$ cat src/rtl/ram_ctrl_pkg.sv
// ram_ctrl_pkg: shared state encoding, default parameters and width helper for ram_ctrl.
package ram_ctrl_pkg;
  localparam int DATA_W_DEF = 16;
  localparam int ADDR_W_DEF = 16;
  localparam int DEPTH_DEF  = 12;
  localparam int RD_LAT_DEF = 1;
  typedef enum logic [0:0] {
    ST_INIT = 1'b0,
    ST_RUN  = 1'b1
  } st_e;
  function automatic int idx_w(input int d);
    return d <= 1 ? 1 : $clog2(d);
  endfunction
endpackage

$ cat src/rtl/ram_ctrl_if.sv
// ram_ctrl_if: request/response bus of ram_ctrl.
// Signals: req_valid/req_ready/req_we/req_addr/req_wdata (+req_be with RAM_CTRL_BE_EN),
// rsp_valid/rsp_rdata/rsp_err. master = requester, slave = controller.
interface ram_ctrl_if #(
  parameter int DATA_W = 16,
  parameter int ADDR_W = 16
);
  logic              req_valid;
  logic              req_ready;
  logic              req_we;
  logic [ADDR_W-1:0] req_addr;
  logic [DATA_W-1:0] req_wdata;
`ifdef RAM_CTRL_BE_EN
  logic [DATA_W/8-1:0] req_be;
`endif
  logic              rsp_valid;
  logic [DATA_W-1:0] rsp_rdata;
  logic              rsp_err;
`ifdef RAM_CTRL_BE_EN
  modport master (output req_valid, req_we, req_addr, req_wdata, req_be,
                  input req_ready, rsp_valid, rsp_rdata, rsp_err);
  modport slave (input req_valid, req_we, req_addr, req_wdata, req_be,
                 output req_ready, rsp_valid, rsp_rdata, rsp_err);
`else
  modport master (output req_valid, req_we, req_addr, req_wdata,
                  input req_ready, rsp_valid, rsp_rdata, rsp_err);
  modport slave (input req_valid, req_we, req_addr, req_wdata,
                 output req_ready, rsp_valid, rsp_rdata, rsp_err);
`endif
endinterface

$ cat src/rtl/ram_ctrl_array.sv
// ram_ctrl_array: DEPTH x DATA_W storage, one synchronous bit-masked write port, one combinational read port.
// Ports: clk, we_i, waddr_i, wdata_i, wmask_i (1 = bit written), raddr_i, rdata_o.
module ram_ctrl_array
  import ram_ctrl_pkg::*;
#(
  parameter int DATA_W = DATA_W_DEF,
  parameter int DEPTH  = DEPTH_DEF,
  localparam int IW    = idx_w(DEPTH)
) (
  input  logic              clk,
  input  logic              we_i,
  input  logic [IW-1:0]     waddr_i,
  input  logic [DATA_W-1:0] wdata_i,
  input  logic [DATA_W-1:0] wmask_i,
  input  logic [IW-1:0]     raddr_i,
  output logic [DATA_W-1:0] rdata_o
);
  logic [DATA_W-1:0] mem_q [DEPTH];
  always_ff @(posedge clk) begin
    if (we_i) mem_q[waddr_i] <= (mem_q[waddr_i] & ~wmask_i) | (wdata_i & wmask_i);
  end
  assign rdata_o = mem_q[raddr_i];
endmodule

$ cat src/rtl/ram_ctrl.sv
// ram_ctrl: RAM controller with zeroing init sweep, range check and RD_LAT-deep response pipeline.
// Ports: clk, rst (sync, active-high), bus (ram_ctrl_if.slave), busy (init sweep in progress).
// Optional feature: define RAM_CTRL_BE_EN for byte write strobes (bus.req_be).
module ram_ctrl
  import ram_ctrl_pkg::*;
#(
  parameter int DATA_W = DATA_W_DEF,
  parameter int ADDR_W = ADDR_W_DEF,
  parameter int DEPTH  = DEPTH_DEF,
  parameter int RD_LAT = RD_LAT_DEF
) (
  input  logic       clk,
  input  logic       rst,
  ram_ctrl_if.slave  bus,
  output logic       busy
);
  localparam int CW = idx_w(DEPTH);
  logic [0:0]        st_q, st_d;
  logic [CW-1:0]     cnt_q, cnt_d;
  logic              acc, oor, init, we_a;
  logic [CW-1:0]     ridx, widx;
  logic [DATA_W-1:0] wdata, wmask, rdata, d_d;
  logic [RD_LAT-1:0] v_q, e_q;
  logic [DATA_W-1:0] d_q [RD_LAT];
  assign init = st_q == ST_INIT;
  // ready is masked by rst so nothing is accepted on a reset edge
  assign bus.req_ready = !init && !rst;
  assign busy = init || rst;
  assign acc = bus.req_valid && bus.req_ready;
  // one extra bit so DEPTH == 2**ADDR_W compares correctly
  assign oor = {1'b0, bus.req_addr} >= (ADDR_W+1)'(DEPTH);
  assign ridx = oor ? '0 : bus.req_addr[CW-1:0];
  assign widx = init ? cnt_q : ridx;
  assign we_a = init || (acc && bus.req_we && !oor);
  assign wdata = init ? '0 : bus.req_wdata;
  assign d_d = acc && !bus.req_we && !oor ? rdata : '0;
  always_comb begin
    wmask = '1;
`ifdef RAM_CTRL_BE_EN
    for (int i = 0; i < DATA_W/8; i++) if (!init && !bus.req_be[i]) wmask[8*i+:8] = '0;
`endif
  end
  always_comb begin
    st_d  = init && cnt_q == CW'(DEPTH-1) ? ST_RUN : st_q;
    cnt_d = init && cnt_q != CW'(DEPTH-1) ? cnt_q + CW'(1) : cnt_q;
  end
  always_ff @(posedge clk) begin
    if (rst) begin
      st_q  <= ST_INIT;
      cnt_q <= '0;
      v_q   <= '0;
      e_q   <= '0;
      for (int i = 0; i < RD_LAT; i++) d_q[i] <= '0;
    end else begin
      st_q   <= st_d;
      cnt_q  <= cnt_d;
      v_q[0] <= acc;
      e_q[0] <= acc && oor;
      d_q[0] <= d_d;
      for (int i = 1; i < RD_LAT; i++) begin
        v_q[i] <= v_q[i-1];
        e_q[i] <= e_q[i-1];
        d_q[i] <= d_q[i-1];
      end
    end
  end
  assign bus.rsp_valid = v_q[RD_LAT-1];
  assign bus.rsp_err   = e_q[RD_LAT-1];
  assign bus.rsp_rdata = d_q[RD_LAT-1];
  ram_ctrl_array #(
    .DATA_W(DATA_W),
    .DEPTH (DEPTH)
  ) u_array (
    .clk    (clk),
    .we_i   (we_a),
    .waddr_i(widx),
    .wdata_i(wdata),
    .wmask_i(wmask),
    .raddr_i(ridx),
    .rdata_o(rdata)
  );
endmodule
$ cat src/flat_wrapper.sv
// flat-port wrapper written by rule: the top's interface ports become plain ports
module ram_ctrl_flat import ram_ctrl_pkg::*;
#(
  parameter int DATA_W = DATA_W_DEF,
  parameter int ADDR_W = ADDR_W_DEF,
  parameter int DEPTH  = DEPTH_DEF,
  parameter int RD_LAT = RD_LAT_DEF
)
  (clk, rst, busy, bus_req_valid, bus_req_we, bus_req_addr, bus_req_wdata, bus_req_ready, bus_rsp_valid, bus_rsp_rdata, bus_rsp_err);
  ram_ctrl_if #(.DATA_W(DATA_W), .ADDR_W(ADDR_W)) bus_i ();
  input  logic clk;
  input  logic rst;
  output logic busy;
  input wire logic [$bits(bus_i.req_valid)-1:0] bus_req_valid;
  input wire logic [$bits(bus_i.req_we)-1:0] bus_req_we;
  input wire logic [$bits(bus_i.req_addr)-1:0] bus_req_addr;
  input wire logic [$bits(bus_i.req_wdata)-1:0] bus_req_wdata;
  output wire logic [$bits(bus_i.req_ready)-1:0] bus_req_ready;
  output wire logic [$bits(bus_i.rsp_valid)-1:0] bus_rsp_valid;
  output wire logic [$bits(bus_i.rsp_rdata)-1:0] bus_rsp_rdata;
  output wire logic [$bits(bus_i.rsp_err)-1:0] bus_rsp_err;
  assign bus_i.req_valid = bus_req_valid;
  assign bus_i.req_we = bus_req_we;
  assign bus_i.req_addr = bus_req_addr;
  assign bus_i.req_wdata = bus_req_wdata;
  assign bus_req_ready = bus_i.req_ready;
  assign bus_rsp_valid = bus_i.rsp_valid;
  assign bus_rsp_rdata = bus_i.rsp_rdata;
  assign bus_rsp_err = bus_i.rsp_err;
  ram_ctrl #(.DATA_W(DATA_W), .ADDR_W(ADDR_W), .DEPTH(DEPTH), .RD_LAT(RD_LAT)) u_core (.clk(clk), .rst(rst), .bus(bus_i), .busy(busy));
endmodule
$ cat config.mk
export PLATFORM = ihp-sg13g2
export DESIGN_NAME = ram_ctrl_flat
export DESIGN_NICKNAME = d
export VERILOG_FILES = /design/src/rtl/ram_ctrl_pkg.sv /design/src/rtl/ram_ctrl_if.sv /design/src/rtl/ram_ctrl_array.sv /design/src/rtl/ram_ctrl.sv /design/src/flat_wrapper.sv
export SDC_FILE = /design/constraint.sdc
export NUM_CORES = 1
export LEC_CHECK = 0
export BUFFER_PORTS_ARGS = -buffer_cell sg13g2_buf_2
export CELL_PAD_IN_SITES_DETAIL_PLACEMENT = 0
export CELL_PAD_IN_SITES_GLOBAL_PLACEMENT = 2
export CORE_MARGIN = 20
export CORE_UTILIZATION = 25
export CTS_CLUSTER_DIAMETER = 100
export DETAILED_ROUTE_END_ITERATION = 12
export PLACE_DENSITY_LB_ADDON = 0.1
export SLEW_MARGIN = 15
export SYNTH_ARGS = -nofsm -noshare
export SYNTH_HDL_FRONTEND = slang
export SYNTH_SLANG_ARGS = --single-unit
$ cat constraint.sdc
create_clock -name clk -period 2.3 [get_ports clk]
set_clock_uncertainty 0.05 [all_clocks]
set_input_delay 0.23 -clock clk [delete_from_list [all_inputs] [get_ports clk]]
set_output_delay 0.23 -clock clk [all_outputs]
set_load 0.01 [all_outputs]
### Word level (Yosys, flattened, before mapping)

Memory sizes are Yosys's and may differ from the RTL's.
Cells that the tools add are included.

| operators by class | value |
|---|---|
| add/subtract/negate cells | 1 |
| $mul | 0 |
| divide/modulo/power cells | 0 |
| magnitude comparators | 1 |
| equality and inequality tests | 2 |
| shift-type cells | 0 |
| mux-type cells | 11 |
| bitwise operators | 1 |
| reductions and logical operators | 15 |

Operator list:

| cell | number |
|---|---|
| $mux W16 | 3 |
| $ge A16 B4 Y1 const B | 1 |
| $reduce_or A16 Y1 | 1 |
| $logic_and A1 B1 Y1 | 9 |
| $mux W4 | 2 |
| $mux W1 | 6 |
| $add A4 B1 Y4 const B | 1 |
| $eq A4 B4 Y1 const B | 1 |
| $ne A4 B4 Y1 const B | 1 |
| $logic_not A1 Y1 | 3 |
| $logic_or A1 B1 Y1 | 2 |
| $not A1 Y1 | 1 |

| word-level totals | value |
|---|---|
| flip-flop bits (word level) | 7 |
| bits in latches | 0 |
| bits in writable memories | 208 |
| memory bits (read-only) | 0 |
| bits of input ports | 36 |
| output and inout bits | 20 |
| logic and storage cells | 37 |
| memories | 2 |

Memory list:

| memory | depth | bits a word | rd ports | clocked after Yosys merged registers in | write ports | line | text |
|---|---|---|---|---|---|---|---|
| u_core.u_array.mem_q | 12 | 16 | 1 | 0 | 1 | ram_ctrl_array.sv:18 | `logic [DATA_W-1:0] mem_q [DEPTH];` |
| u_core.d_q | 1 | 16 | 1 | 0 | 1 | ram_ctrl.sv:24 | `logic [DATA_W-1:0] d_q [RD_LAT];` |

### Depth between registers and ports, before layout

| logic depth | value |
|---|---|
| depth in word-level cells | 8 |
| gate-level depth with buffers | 11 |
| depth with buffers taken out | 6 |

### Modules after synthesis

Synthesis repeated with hierarchy kept, for this count alone.

| second synthesis, totals | value |
|---|---|
| cell total of the unflattened synthesis | 1062 |
| area, all modules | 21919.8 um^2 |

Modules (own cells, without submodules):

| module | times used | cells an instance | area an instance (um^2) |
|---|---|---|---|
| ram_ctrl_array | 1 | 931 | 19738.9 |
| ram_ctrl | 1 | 131 | 2180.9 |

### Worst setup path before layout

OpenSTA, ideal clock, no wires.

| path | value |
|---|---|
| path type | in2reg |
| from | input port bus_req_addr[14] |
| to | memory u_core.d_q[0][11] |
| arrival | 1.479 ns |
| data required time | 2.125 ns |
| path slack | 0.647 ns |
| stages | 9 |
| path buffers | 3 |
| path through | or4_1 > nor3_1 > buf_1 > and2_1 > buf_2 > buf_1 > mux2_1 > a22oi_1 > a21oi_1 |

| on the way | value |
|---|---|
| cells in the longest elaborated chain, start to end | 5 |
| elaborated cells between the ends (all ways) | 7 |
| classes of those cells | order compare (1); mux (3); reduce/logical (2); memory (1) |

RTL lines:

| what | line | text |
|---|---|---|
| start: declaration | flat_wrapper.sv:16 | `input wire logic [$bits(bus_i.req_addr)-1:0] bus_req_addr;` |
| $ge A16 B4 Y1 * | ram_ctrl.sv:31 | `assign oor = {1'b0, bus.req_addr} >= (ADDR_W+1)'(DEPTH);` |
| $mux W4 or $logic_not A1 Y1 (tied branches) | ram_ctrl.sv:32, ram_ctrl.sv:36 |  |
| $mem_v2 Z12 W16 or $logic_and A1 B1 Y1 (tied branches) | - |  |
| $mux W16 * | ram_ctrl.sv:36 | `assign d_d = acc && !bus.req_we && !oor ? rdata : '0;` |
| $mux W16 (no source line) * | - |  |
| end: declaration | ram_ctrl.sv:24 |  |

Mark *: on every way between the ends. The rest lies on a longest branch, timed or not.

### Worst setup path after layout

| path | value |
|---|---|
| from | input port bus_req_addr[13] |
| to | memory u_core.u_array.mem_q[1][9] |

| on the way | value |
|---|---|
| cells in the longest elaborated chain, start to end | 6 |
| elaborated cells between the ends (all ways) | 8 |
| classes of those cells | order compare (1); mux (4); reduce/logical (3) |

RTL lines:

| what | line | text |
|---|---|---|
| $ge A16 B4 Y1 * | ram_ctrl.sv:31 |  |
| $logic_not A1 Y1 | ram_ctrl.sv:34 | `assign we_a = init \|\| (acc && bus.req_we && !oor);` |
| $logic_and A1 B1 Y1 | ram_ctrl.sv:34 |  |
| $logic_or A1 B1 Y1 | ram_ctrl.sv:34 |  |
| $mux W1 | ram_ctrl_array.sv:20 | `if (we_i) mem_q[waddr_i] <= (mem_q[waddr_i] & ~wmask_i) \| (wdata_i & wmask_i);` |
| $mux W1 (implied by the code) | ram_ctrl_array.sv:20 |  |
| end: declaration | ram_ctrl_array.sv:18 |  |

Marked as above.

==> reports/results.ini <==
[status]
status = finished, final reports clean

[floorplan]
fp.dieH_um = 314
n_tap_cell = 0
start_util = 0.255
core_area_mm2 = 0.0734
ioPinCount = 56
row_count = 71
dieArea_mm2 = 0.0985
die_w_um = 314

[cts]
ctsLongestPathBuffers = 3
clk_latency_ns = 0.32
clkSinkCount = 215
post-cts-setup-buffers = 0
cts_root_buf = buf_8
cts.reportedPaths.clkPinSlew_ns = 0.03
holdBufCountCts = 0
cts_buffers = 33
htree_num_levels = 2
post_cts_resized = 0
cts_tree = done

[global_route]
antenna_found_initial = 0
grt_start_max_net_pins = 9
grt_overflow_total = 0
track_usage = 0.0680
grt_pass1_wl_um = 73800
grt_pass1_vias = 9353

[cells_and_area]
fin_nets = 1503
drive_above_1_share = 0.0858
area_growth_pct = 20.5
antennaDiodeCount = 0

[synth]
postSynthAreaPerCell_um2 = 16.7
yosysTopAreaCellShare = 0.562
netlist_instances = 1121
synth-compound-area-share = 0.197
synthMuxAreaShare = 0.0397
ys_top_cells_by_count = o21ai_1 (315), dfrbpq_1 (215), nand2_1 (166)
seq_area_frac_synth = 0.562
synth_area_mm2 = 0.0188
synthTopCellsByArea = dfrbpq_1 (56%), o21ai_1 (15%), nand2_1 (6.4%)
synth_largest_area_cell = dfrbpq_1
synth_comb_area_leader = compound AO/OA/AOI/OAI gates
synth.most_common_cell = o21ai_1
ys_ff_latch = 215
synth_simple_gate_area_frac = 0.144
synth_xor_area_frac = 0.00155
ys.flop_type = dfrbpq_1
synth_cell_types = 29
ys.warnings.count = 1

[sta]
max_slew.worst_pin.slew_ns = 0.665
maxSlewViolCount = 0
drv_fanout = 0
fin_setup_tns_ns = 0
slew_headroom = 0.735
finalCritPeriodShare = 0.814
max_clock_freq_ghz = 0.534
rsz0062_at_grt = no
min_period_ns = 1.87
setup_violations = 0
hold_viol = 0

[critical_path]
required_ns = 2.45
slowest_delay_ns = 0.32
path_class = in2reg
crit_chain = buf_2, nor4_2, buf_1, nand4_1, buf_2, nor3_2, o21ai_1, buf_2, nand2_1, o21ai_1
cp.arrival_ns = 2.02
critical_path.max_fanout = 8
crit_path_end_kind = flip-flop
cp_common_cell = buf_2
startpoint_type = input port
cp_slowest_cell = o21ai_1

[placement]
gp_routability_congestion = 0.478
dp_hpwl_um = 40100
port-buffer-count = 55

[route]
drt_iter0_markers = 345
wl_um = 51000
num_vias = 8568
drcViolationCount = 0
wire_per_inst_um = 34.7
viasPerCell = 5.84
postRouteAntennaNets = 0
dr.pass1.iters = 4

[power]
power.total_mw = 8.49
vdd_drop_max_mv = 5.08
leakage_nw = 3250
power.density_mw_per_mm2 = 376

[hold_path]
hp-class = in2reg

[job]
cap_violations = 0

## where the power goes
part	total (mW)	internal (mW)	switching, mW
sequential	5.07	5.07	0.00334
clock	3.18	2.01	1.16
combinational	0.237	0.0559	0.181
total	8.49	7.14	1.35
## area by class of cell
type / count / area [µm²]
clock buffers: 35 / 1460
clock inverters: 1 / 5.44
fillers: 4988 / 50800
inverters: 33 / 180
multi-input cells: 765 / 7170
flip-flops and latches: 215 / 10500
tie cells: 215 / 1560
repair buffers: 204 / 1690
## through the flow
| step | hold WS, ns | instance area [µm²] | util | setup slack, ns | cells |
|---|---|---|---|---|---|
| 4_1_cts | 0.0307 | 22600 | 0.308 | 0.362 | 1468 |
| 3_3_place_gp | 0.222 | 21100 | 0.288 | 0.114 | 1432 |
| 2_1_floorplan | 0.210 | 20300 | - | 0.647 | 1335 |
| 6_report | 0.0618 | 22600 | 0.308 | 0.428 | 1468 |
| 5_1_grt | 0.0352 | 22600 | 0.308 | 0.194 | 1468 |
| 3_5_place_dp | 0.224 | 21100 | 0.288 | 0.105 | 1432 |
## layer usage
metal   track usage  wire length [µm]
Metal5            0                49
Metal3        0.118             24300
Metal4            0               553
Metal2        0.158             26100
## kinds of logic (layout without fill, tap and decap cells)
family,after synthesis,in the layout
AOI/OAI and AO/OA,397,397
and+or+nand+nor,325,325
DFF,215,215
buffers and inverters,140,273
muxes,41,41
xor gates and xnor gates,2,2
other,1,215
## path summary, 6_finish.rpt
path                               from                         end  slack (ns)  cells after the start
min reg2reg  u_core.u_array.mem_q[0][4]  u_core.u_array.mem_q[0][4]        0.23                      2
min                                 rst                 u_core.st_q        0.06                      2
max reg2reg                 u_core.st_q  u_core.u_array.mem_q[1][9]        0.45                      9
max                    bus_req_addr[13]  u_core.u_array.mem_q[1][9]        0.43                     10
## registers in the layout, indices dropped and copies added, names as in the netlist
name                  flops
u_core.u_array.mem_q    192
u_core.cnt_q              4
u_core.bus.rsp_err        1
u_core.st_q               1
u_core.bus.rsp_valid      1
u_core.d_q               16
## cell usage in the layout (no fill, tap or decap)
cell,count
a21o_1,2
a21oi_1,43
a221oi_1,6
a22oi_1,31
and2_1,22
buf_1,121
buf_16,29
buf_2,73
buf_4,9
buf_8,7
dfrbpq_1,215
inv_1,34
mux2_1,41
nand2_1,166
nand2_2,1
nand2b_1,15
nand3_1,9
nand4_1,7
nor2_1,50
nor2b_1,4
nor3_1,22
nor3_2,2
nor4_1,16
nor4_2,5
o21ai_1,315
or2_1,1
or3_1,2
or4_1,3
tiehi,215
xor2_1,2
## critical path: cells and delay by family
family	cells	cell delay, ns
compound gates	2	0.36
buf+inv	4	0.62
simple gates	4	0.80
No activity file was read; power rests on OpenSTA's default activity.
